File: src/rtl/exu_load_pkg.sv
// Shared types and constants for the RV32I load execution unit.
// Holds the load FSM state encoding, the LOAD funct3 codes, the ALU
// opcode used for address generation, and small decode helpers.
package exu_load_pkg;

    localparam int ALU_OPC_SIZE = 4;
    localparam logic [ALU_OPC_SIZE-1:0] ALU_ADD = 4'd0;

    typedef enum logic [1:0] {
        LD_IDLE = 2'd0,
        LD_REQ  = 2'd1,
        LD_RSP  = 2'd2
    } load_state_e;

    localparam logic [2:0] F3_LB  = 3'b000;
    localparam logic [2:0] F3_LH  = 3'b001;
    localparam logic [2:0] F3_LW  = 3'b010;
    localparam logic [2:0] F3_LBU = 3'b100;
    localparam logic [2:0] F3_LHU = 3'b101;

    // True for the five funct3 codes that encode a real RV32I load.
    function automatic logic f3_valid(input logic [2:0] f3);
        logic ok;
        case (f3)
            F3_LB, F3_LH, F3_LW, F3_LBU, F3_LHU: ok = 1'b1;
            default:                            ok = 1'b0;
        endcase
        return ok;
    endfunction

    // True when the access is not naturally aligned for its size.
    function automatic logic is_misaligned(input logic [2:0] f3, input logic [1:0] a);
        logic mis;
        case (f3)
            F3_LH, F3_LHU: mis = a[0];
            F3_LW:         mis = (a != 2'b00);
            default:       mis = 1'b0;
        endcase
        return mis;
    endfunction

endpackage

File: src/rtl/exu_load_align.sv
// Load result extraction: selects the byte/half lane from the returned
// aligned word and sign- or zero-extends it according to funct3.
// Misaligned halves/words fall onto the naturally aligned lane.
module exu_load_align
    import exu_load_pkg::*;
#(
    parameter int XLEN = 32
) (
    input  logic [XLEN-1:0] rdata,
    input  logic [1:0]      addr_lo,
    input  logic [2:0]      funct3,
    output logic [XLEN-1:0] wdata
);

    logic [7:0]  byte_s;
    logic [15:0] half_s;

    // Pick the byte and halfword lanes addressed by the low address bits.
    always_comb begin
        byte_s = 8'h00;
        case (addr_lo)
            2'b00:   byte_s = rdata[7:0];
            2'b01:   byte_s = rdata[15:8];
            2'b10:   byte_s = rdata[23:16];
            2'b11:   byte_s = rdata[31:24];
            default: byte_s = 8'h00;
        endcase
        if (addr_lo[1]) begin
            half_s = rdata[31:16];
        end else begin
            half_s = rdata[15:0];
        end
    end

    // Extend the selected lane to XLEN as the load type demands.
    always_comb begin
        wdata = {XLEN{1'b0}};
        case (funct3)
            F3_LB:   wdata = {{(XLEN-8){byte_s[7]}}, byte_s};
            F3_LBU:  wdata = {{(XLEN-8){1'b0}}, byte_s};
            F3_LH:   wdata = {{(XLEN-16){half_s[15]}}, half_s};
            F3_LHU:  wdata = {{(XLEN-16){1'b0}}, half_s};
            F3_LW:   wdata = rdata;
            default: wdata = {XLEN{1'b0}};
        endcase
    end

endmodule

File: src/rtl/exu_load.sv
// RV32I LOAD execution unit (LB/LH/LW/LBU/LHU).
// Drives address-generation controls to the shared ALU, issues one
// load at a time on the load/store bus and writes the extended result
// to rd. Optional macro EXU_LOAD_MISALIGN_CHK_EN adds a load_misalign
// output and completes misaligned loads without a bus access.
module exu_load
    import exu_load_pkg::*;
#(
    parameter int XLEN   = 32,
    parameter int GPR_AW = 5
) (
    input  logic                    clk,
    input  logic                    rst_n,
    input  logic                    load_sel,
    input  logic                    iexec_req_vld,
    input  logic [31:0]             iexec_instr,
    output logic                    iexec_req_rdy,
`ifdef EXU_LOAD_MISALIGN_CHK_EN
    output logic                    load_misalign,
`endif
    output logic [GPR_AW-1:0]       gpr_raddr1,
    input  logic [XLEN-1:0]         gpr_rdata1,
    output logic [GPR_AW-1:0]       gpr_waddr,
    output logic [XLEN-1:0]         gpr_wdata,
    output logic                    gpr_wen,
    output logic [ALU_OPC_SIZE-1:0] alu_opcode,
    output logic [XLEN-1:0]         alu_src1,
    output logic [XLEN-1:0]         alu_src2,
    input  logic [XLEN-1:0]         alu_dst,
    output logic                    ldst_req_vld,
    input  logic                    ldst_req_rdy,
    output logic [XLEN-1:0]         ldst_req_addr,
    output logic                    ldst_req_wen,
    output logic [XLEN-1:0]         ldst_req_wdata,
    input  logic                    ldst_rsp_vld,
    input  logic [XLEN-1:0]         ldst_rsp_rdata
);

    load_state_e       state_r;
    logic [XLEN-1:0]   addr_r;
    logic [GPR_AW-1:0] rd_r;
    logic [2:0]        f3_r;
    logic              req_vld_r;

    logic [2:0]        f3_s;
    logic              accept_s;
    logic              f3_ok_s;
    logic              misalign_s;
    logic              start_s;
    logic              trap_s;
    logic              done_s;
    logic [XLEN-1:0]   ext_data_s;
    logic              unused_opcode_s;

    // Opcode bits are already decoded upstream into load_sel.
    assign unused_opcode_s = ^iexec_instr[6:0];

    assign f3_s     = iexec_instr[14:12];
    assign accept_s = (state_r == LD_IDLE) & iexec_req_vld & load_sel;
    assign f3_ok_s  = f3_valid(f3_s);
`ifdef EXU_LOAD_MISALIGN_CHK_EN
    assign misalign_s    = accept_s & f3_ok_s & is_misaligned(f3_s, alu_dst[1:0]);
    assign load_misalign = misalign_s;
`else
    assign misalign_s    = 1'b0;
`endif
    assign start_s  = accept_s & f3_ok_s & ~misalign_s;
    assign trap_s   = accept_s & (~f3_ok_s | misalign_s);
    assign done_s   = (state_r == LD_RSP) & ldst_rsp_vld;

    // Address generation is always rs1 + sext(imm12) through the ALU.
    assign gpr_raddr1 = iexec_instr[19:15];
    assign alu_opcode = ALU_ADD;
    assign alu_src1   = gpr_rdata1;
    assign alu_src2   = {{(XLEN-12){iexec_instr[31]}}, iexec_instr[31:20]};

    // Completion outputs are only non-zero in the single finishing cycle.
    assign iexec_req_rdy = trap_s | done_s;
    assign gpr_wen       = done_s & (rd_r != {GPR_AW{1'b0}});
    assign gpr_waddr     = done_s ? rd_r : {GPR_AW{1'b0}};
    assign gpr_wdata     = done_s ? ext_data_s : {XLEN{1'b0}};

    assign ldst_req_vld   = req_vld_r;
    assign ldst_req_addr  = req_vld_r ? addr_r : {XLEN{1'b0}};
    assign ldst_req_wen   = 1'b0;
    assign ldst_req_wdata = {XLEN{1'b0}};

    exu_load_align #(
        .XLEN (XLEN)
    ) u_align (
        .rdata   (ldst_rsp_rdata),
        .addr_lo (addr_r[1:0]),
        .funct3  (f3_r),
        .wdata   (ext_data_s)
    );

    // Load FSM: latch the access, hold the request until accepted, await the response.
    always_ff @(posedge clk or negedge rst_n) begin
        if (!rst_n) begin
            state_r   <= LD_IDLE;
            addr_r    <= {XLEN{1'b0}};
            rd_r      <= {GPR_AW{1'b0}};
            f3_r      <= 3'b000;
            req_vld_r <= 1'b0;
        end else begin
            case (state_r)
                LD_IDLE: begin
                    if (start_s) begin
                        addr_r    <= alu_dst;
                        rd_r      <= iexec_instr[11:7];
                        f3_r      <= f3_s;
                        req_vld_r <= 1'b1;
                        state_r   <= LD_REQ;
                    end else begin
                        state_r   <= LD_IDLE;
                    end
                end
                LD_REQ: begin
                    if (ldst_req_rdy) begin
                        req_vld_r <= 1'b0;
                        state_r   <= LD_RSP;
                    end else begin
                        state_r   <= LD_REQ;
                    end
                end
                LD_RSP: begin
                    if (ldst_rsp_vld) begin
                        state_r <= LD_IDLE;
                    end else begin
                        state_r <= LD_RSP;
                    end
                end
                default: begin
                    req_vld_r <= 1'b0;
                    state_r   <= LD_IDLE;
                end
            endcase
        end
    end

endmodule

File: config.mk
export PLATFORM = ihp-sg13g2
export DESIGN_NAME = exu_load
export DESIGN_NICKNAME = d
export VERILOG_FILES = /design/src/rtl/exu_load_pkg.sv /design/src/rtl/exu_load_align.sv /design/src/rtl/exu_load.sv
export SDC_FILE = /design/constraint.sdc
export NUM_CORES = 1
export LEC_CHECK = 0
export BUFFER_PORTS_ARGS = -buffer_cell sg13g2_buf_2
export CAP_MARGIN = 40
export CORE_MARGIN = 24
export CORE_UTILIZATION = 37
export CTS_CLUSTER_SIZE = 7
export DETAILED_ROUTE_END_ITERATION = 16
export GPL_TIMING_DRIVEN = 0
export PLACE_DENSITY = 0.79
export SETUP_SLACK_MARGIN = 0.02
export SYNTH_ARGS = -nofsm -noshare
export SYNTH_HDL_FRONTEND = slang
export SYNTH_SLANG_ARGS = --single-unit
File: constraint.sdc
create_clock -name clk -period 1.07 [get_ports clk]
set_input_delay 0.321 -clock clk [delete_from_list [all_inputs] [get_ports clk]]
set_output_delay 0.321 -clock clk [all_outputs]
set_load 0.01 [all_outputs]
==> reports/results.ini, run 1 <==
[status]
status=finished, violations left
violations=negative setup slack

[worst_setup_path]
endpoint_kind=primary output
reg2regPathDepth=8
path_common_cell=buf_16
cp_cell_sequence=buf_16, mux2_2, mux2_1, nand2_2, buf_8, buf_16, a21oi_2, buf_2
crit_type=flop to primary output
worstSetupStartpointType=flop
crit_arrival_ns=1.21
path_buf_inv=4
slowest_stage=dfrbpq_2
crit_cells=8
cp.required_ns=0.75
cp_top_family=buffers and inverters
crit_path_max_fanout=8
critPathMaxStageDelay_ns=0.22

[route]
wl_per_cell_microns=31.7
vias_per_cell=4.89
vias=3366
drtAntennaViolNets=0
route.detailed.drc=0
dr.pass1.iters=4
wl_metal4_microns=423
drtIter0Drc=172
wl_metal3_mm=11.2
wl_metal2_mm=10.2
wl_mm=21.9

[clock_network]
clockBufferDepth=2
cts_hold_buffers=0
cts_max_level=3
cts-root-buf=buf_4
cts_tree=built
cts.sink_count=43
clk_latency_ns=0.23
clkSlewWorstSetupHoldPaths_ns=0.04
numCtsBuffers=9

[synthesis]
synth_area_sq_um=5540
synthCells=367
yosys_warnings=1
yosys.area.top_type_share_pct=38.0
yosysSeqAreaShare_pct=38.0
synthTopCellsByArea=dfrbpq_1 38%, mux2_1 17%, buf_1 15%, and2_1 6.1%, a21oi_1 3.8%
synth_area_leader_cell=dfrbpq_1
syn_avg_cell_area_sq_um=15.1
yosys_register_bits=43
yosysUniqueCellTypes=27

[sta]
tns_ns=-16.92
layout_setup_ws_ns=-0.463
clock_skew_ns=0.00391
rsz0062_at_grt=yes
slew_viol_final=0
drv_fanout=0
fin_crit_ns=1.53
finalCritPeriodShare_pct=143
slew_headroom_pct=90.2
worstMarginPinSlew_ns=0.247
hold_slack_ns=0.274
hold_viol=0
max_freq_mhz=652
finalSetupViolCount=74

[finish]
fillerInstances=707
regArea_sq_um=2120
nets=820
multi_input_area_sq_um=2450
antenna_cells=0
drive_gt1_share_pct=46.7
areaGrowthSynthToFinish_pct=70.4

[placed_design]
numPortBuffers=218
hpwlAfterDp_mm=18.2
gp_congestion=0.704

[pwr]
pwr_density_cell_nw_per_um2=757
finalPower_mw=7.14
max-vdd-ir-drop_v=0.0107
leakagePower_nw=397

[floorplan]
initial_utilization_pct=38.8
ios=312
die_x_microns=170
core_sq_um=14300
die_area_sq_um=29000
dieHeight_microns=170
nWellTaps=0
rows=31

[global_routing]
antenna_found_initial=0
grt_max_degree=22
grt_pass1_wl_mm=28.5
grt_pass1_vias=3429
grtUsageTotal_pct=9.17
gr-total-overflow=0

[flow_run]
maxCapViolCount=0

[worst_hold_path]
worstHoldPathType=primary input to flop
whs_path_depth=3

-- final cells by class --
type,instances,share of cell area (%)
flip-flops and latches,43,22.4
clock buffers,9,1.38
multi-input cells,195,26.0
clock inverters,5,0.288
plain buffers,119,12.7
inverters,5,0.346
tie cells,37,2.85
repair buffers,276,34.0
-- placed cells by master, fill, tap and decap left out, types with 6 or more instances in the layout --
cell type  count
buf_1        128
dfrbpq_1      38
tielo         37
buf_2        224
a21oi_1       12
and2_1        36
buf_16        21
inv_1          9
buf_4         12
buf_8         19
a21oi_2       21
a22oi_1       17
nand2_1       26
mux2_1        52
nand2_2        6
-- worst register-to-register path: cells and delay by family (launching register included) --
family / cells / stage delay (ns)
buffers and inverters: 5 / 0.45
DFF: 1 / 0.20
and+or+nand+nor: 2 / 0.17
muxes: 1 / 0.14
-- power breakdown --
| group | total, mW | internal (mW) | switching, mW |
|---|---|---|---|
| clock network | 0.678 | 0.323 | 0.355 |
| registers | 3.08 | 2.84 | 0.239 |
| logic | 3.39 | 2.07 | 1.32 |
-- through the flow --
stage / instances / instance area (sq um) / setup WS [ns] / util (%)
2_1_floorplan: 403 / 5830 / -0.0574 / -
3_3_place_gp: 621 / 7800 / -0.269 / 54.6
3_5_place_dp: 644 / 7970 / -0.720 / 55.8
4_1_cts: 682 / 8980 / -0.465 / 62.9
5_1_grt: 689 / 9430 / -0.536 / 66.0
6_report: 689 / 9430 / -0.463 / 66.0
-- sequential cells by signal (all words and copies together), names as in the netlist --
register and cells:
addr_r 32, ldst_req_vld 1, state_r 2, f3_r 3, rd_r 5
-- per-layer routing --
layer	vias to the layer above	GRT usage (%)	share of wire [%]
Metal1	1766	-	-
Metal2	1527	20.4	47
Metal3	73	16.4	51
Metal4	0	0.234	1.9
Metal5	-	0	0
-- cells by family (layout without fill, tap and decap cells) --
kind of cell,after synthesis,in the layout,share of synthesized area [%]
AOI/OAI and AO/OA,54,54,10.4
buffers and inverters,128,414,19.0
DFF,43,43,38.0
muxes,57,57,19.1
other,1,37,0.131
and+or+nand+nor,84,84,13.3
-- path summary, 6_finish.rpt --
check                      slack, ns             from            end
setup reg to reg                   0       state_r[1]     addr_r[30]
hold reg to reg                 0.31          f3_r[1]        f3_r[1]
setup / recovery               -0.46        addr_r[1]  gpr_wdata[21]
max in group asynchronous       0.21            rst_n     addr_r[12]
min in group asynchronous       0.28            rst_n      addr_r[9]
hold / removal                  0.27  iexec_instr[13]        f3_r[1]
-- cell usage after synthesis --
cell type / instances
a21oi_2: 10
a21oi_1: 23
nor3_1: 1
inv_1: 4
nand2_1: 28
nand2b_2: 1
buf_1: 113
o21ai_1: 4
dfrbpq_1: 43
nor4_1: 1
and2_2: 1
buf_4: 1
inv_2: 1
buf_16: 1
nand2b_1: 3
mux4_1: 1
nor2b_1: 2
nor3_2: 2
mux2_1: 53
and2_1: 37
buf_8: 5
buf_2: 3
nor2_1: 4
mux2_2: 3
tielo: 1
nand2_2: 4
a22oi_1: 17
-- timing repair --
item                       CTS  global route
setup endpoints to repair  103           105
pin swaps                   17             9
setup buffers               27            11
resized for setup           88            33
Note: power is estimated with default switching activity, not from simulation.
==> run 2, diff against run 1 <==
Settings changed: TNS_END_PERCENT set to 50.
==> reports/results.ini, run 2 (synthesis gave the netlist of run 1 again) <==
[placed_design]
placedCellCount=644
hpwlAfterDp_mm=18.4
numPortBuffers=218
gp_congestion=0.691

[sta]
slew_headroom_pct=90.3
slew_viol_final=0
fin_crit_ns=1.51
hold_viol=0
worstMarginPinSlew_ns=0.242
tns_ns=-15.77
max_freq_mhz=663
finalCritPeriodShare_pct=141
layout_setup_ws_ns=-0.437
finalSetupViolCount=70
rsz0062_at_grt=yes
drv_fanout=0
clock_skew_ns=0.00446

[floorplan]
core_sq_um=14300
die_area_sq_um=29000
dieHeight_microns=170
rows=31
initial_utilization_pct=38.8
die_x_microns=170
nWellTaps=0
ios=312

[worst_setup_path]
critPathMaxStageDelay_ns=0.22
r2r_start=state_r[1]
path_buf_inv=4
endpoint_kind=primary output
crit_path_max_fanout=8
critPathLaunch=addr_r[1]
cp_top_family=buffers and inverters
cp_cell_sequence=buf_1, mux2_1, mux2_1, nand2_2, buf_8, buf_16, a21oi_2, buf_2
worstSetupStartpointType=flop
slowest_stage=dfrbpq_2
crit_arrival_ns=1.19
crit_type=flop to primary output
path_common_cell=mux2_1
cp.required_ns=0.75

[clock_network]
cts_tree=built
cts.sink_count=43
numCtsBuffers=9
clockBufferDepth=2
cts-root-buf=buf_4
cts_max_level=3
cts_hold_buffers=0
clk_latency_ns=0.23
clkSlewWorstSetupHoldPaths_ns=0.05

[global_routing]
gr-total-overflow=0
grt_max_degree=22
grt_pass1_wl_mm=28.4
grt_pass1_vias=3362
grtUsageTotal_pct=9.08
antenna_found_initial=0

[worst_hold_path]
hp-start=ldst_req_rdy
worstHoldPathType=primary input to flop

[route]
route.detailed.drc=0
dr.pass1.iters=4
wl_mm=21.2
vias=3257
vias_per_cell=4.77
drtIter0Drc=142
wl_per_cell_microns=31.1
drtAntennaViolNets=0

[pwr]
pwr_density_cell_nw_per_um2=756
max-vdd-ir-drop_v=0.0148
leakagePower_nw=405

[finish]
final_cell_count_no_fill=683
largest_reg_flops=32
drive_gt1_share_pct=45.7
mostFrequentLayoutCell=buf_2
top_regs=addr_r x32, rd_r x5, f3_r x3
regMostFlops=addr_r
final_cell_mix=224 x buf_2, 130 x buf_1, 52 x mux2_1
nets=814
antenna_cells=0
areaGrowthSynthToFinish_pct=65.1

[flow_run]
maxCapViolCount=0

[status]
status=finished, violations left
violations=negative setup slack

-- run 2: changes by cell type in the layout (fill, tap and decap cells not counted) --
cell	delta
buf_16	-5
and2_2	-1
buf_8	-3
a21oi_1	+2
dfrbpq_1	-1
a21oi_2	-2
buf_1	+2
and2_1	+1
dfrbpq_2	+1
-- run 2: area by class of cell --
type / instances / area (sq um)
plain buffers: 121 / 1120
tie cells: 37 / 269
fillers: 731 / 5150
clock buffers: 9 / 131
flip-flops and latches: 43 / 2120
multi-input cells: 195 / 2440
clock inverters: 5 / 27.2
repair buffers: 268 / 3000
inverters: 5 / 32.7
-- run 2: worst register-to-register path, delay by kind of cell (launching register included) --
family                 cells  stage delay, ns
and+or+nand+nor            2            0.32
buffers and inverters      3            0.30
DFF                        1            0.20
muxes                      1            0.14
-- run 2: stage by stage --
stage	setup slack (ns)	utilization [%]	cell area, sq um	total power [mW]	hold WS [ns]
final	-0.437	64.0	9140	6.91	0.274
after global routing	-0.498	64.0	9140	7.24	0.256
after CTS	-0.471	62.3	8910	6.71	0.264
after detailed placement	-0.728	55.8	7970	5.44	0.309
after global placement	-0.263	54.6	7800	5.30	0.307
after floorplan	-0.0574	-	5830	4.45	0.295
-- run 2: what timing repair did --
item,CTS,global route
setup buffers,19,9
resized for setup,82,22
pin swaps,21,11
endpoints found under the setup margin,102,101
-- run 2: final timing paths --
kind	end	slack [ns]	cells after the start
worst max-delay path	gpr_wdata[23]	-0.44	8
worst min-delay path	state_r[1]	0.27	3
min in group asynchronous	addr_r[9]	0.31	1
worst max register to register	addr_r[15]	-0.01	6
max in group asynchronous	addr_r[20]	0.19	3
worst min register to register	f3_r[1]	0.31	2
-- run 2: layer usage --
layer / wire length (microns) / vias up / GRT usage (%)
Metal1: - / 1752 / -
Metal5: 0 / - / 0
Metal2: 9890 / 1451 / 20.1
Metal4: 279 / 0 / 0.0468
Metal3: 11000 / 54 / 16.5
-- run 2: report_power, final --
group / switching, mW / internal (mW) / total [mW]
clock network: 0.360 / 0.323 / 0.683
logic: 1.27 / 1.89 / 3.16
registers: 0.221 / 2.84 / 3.06
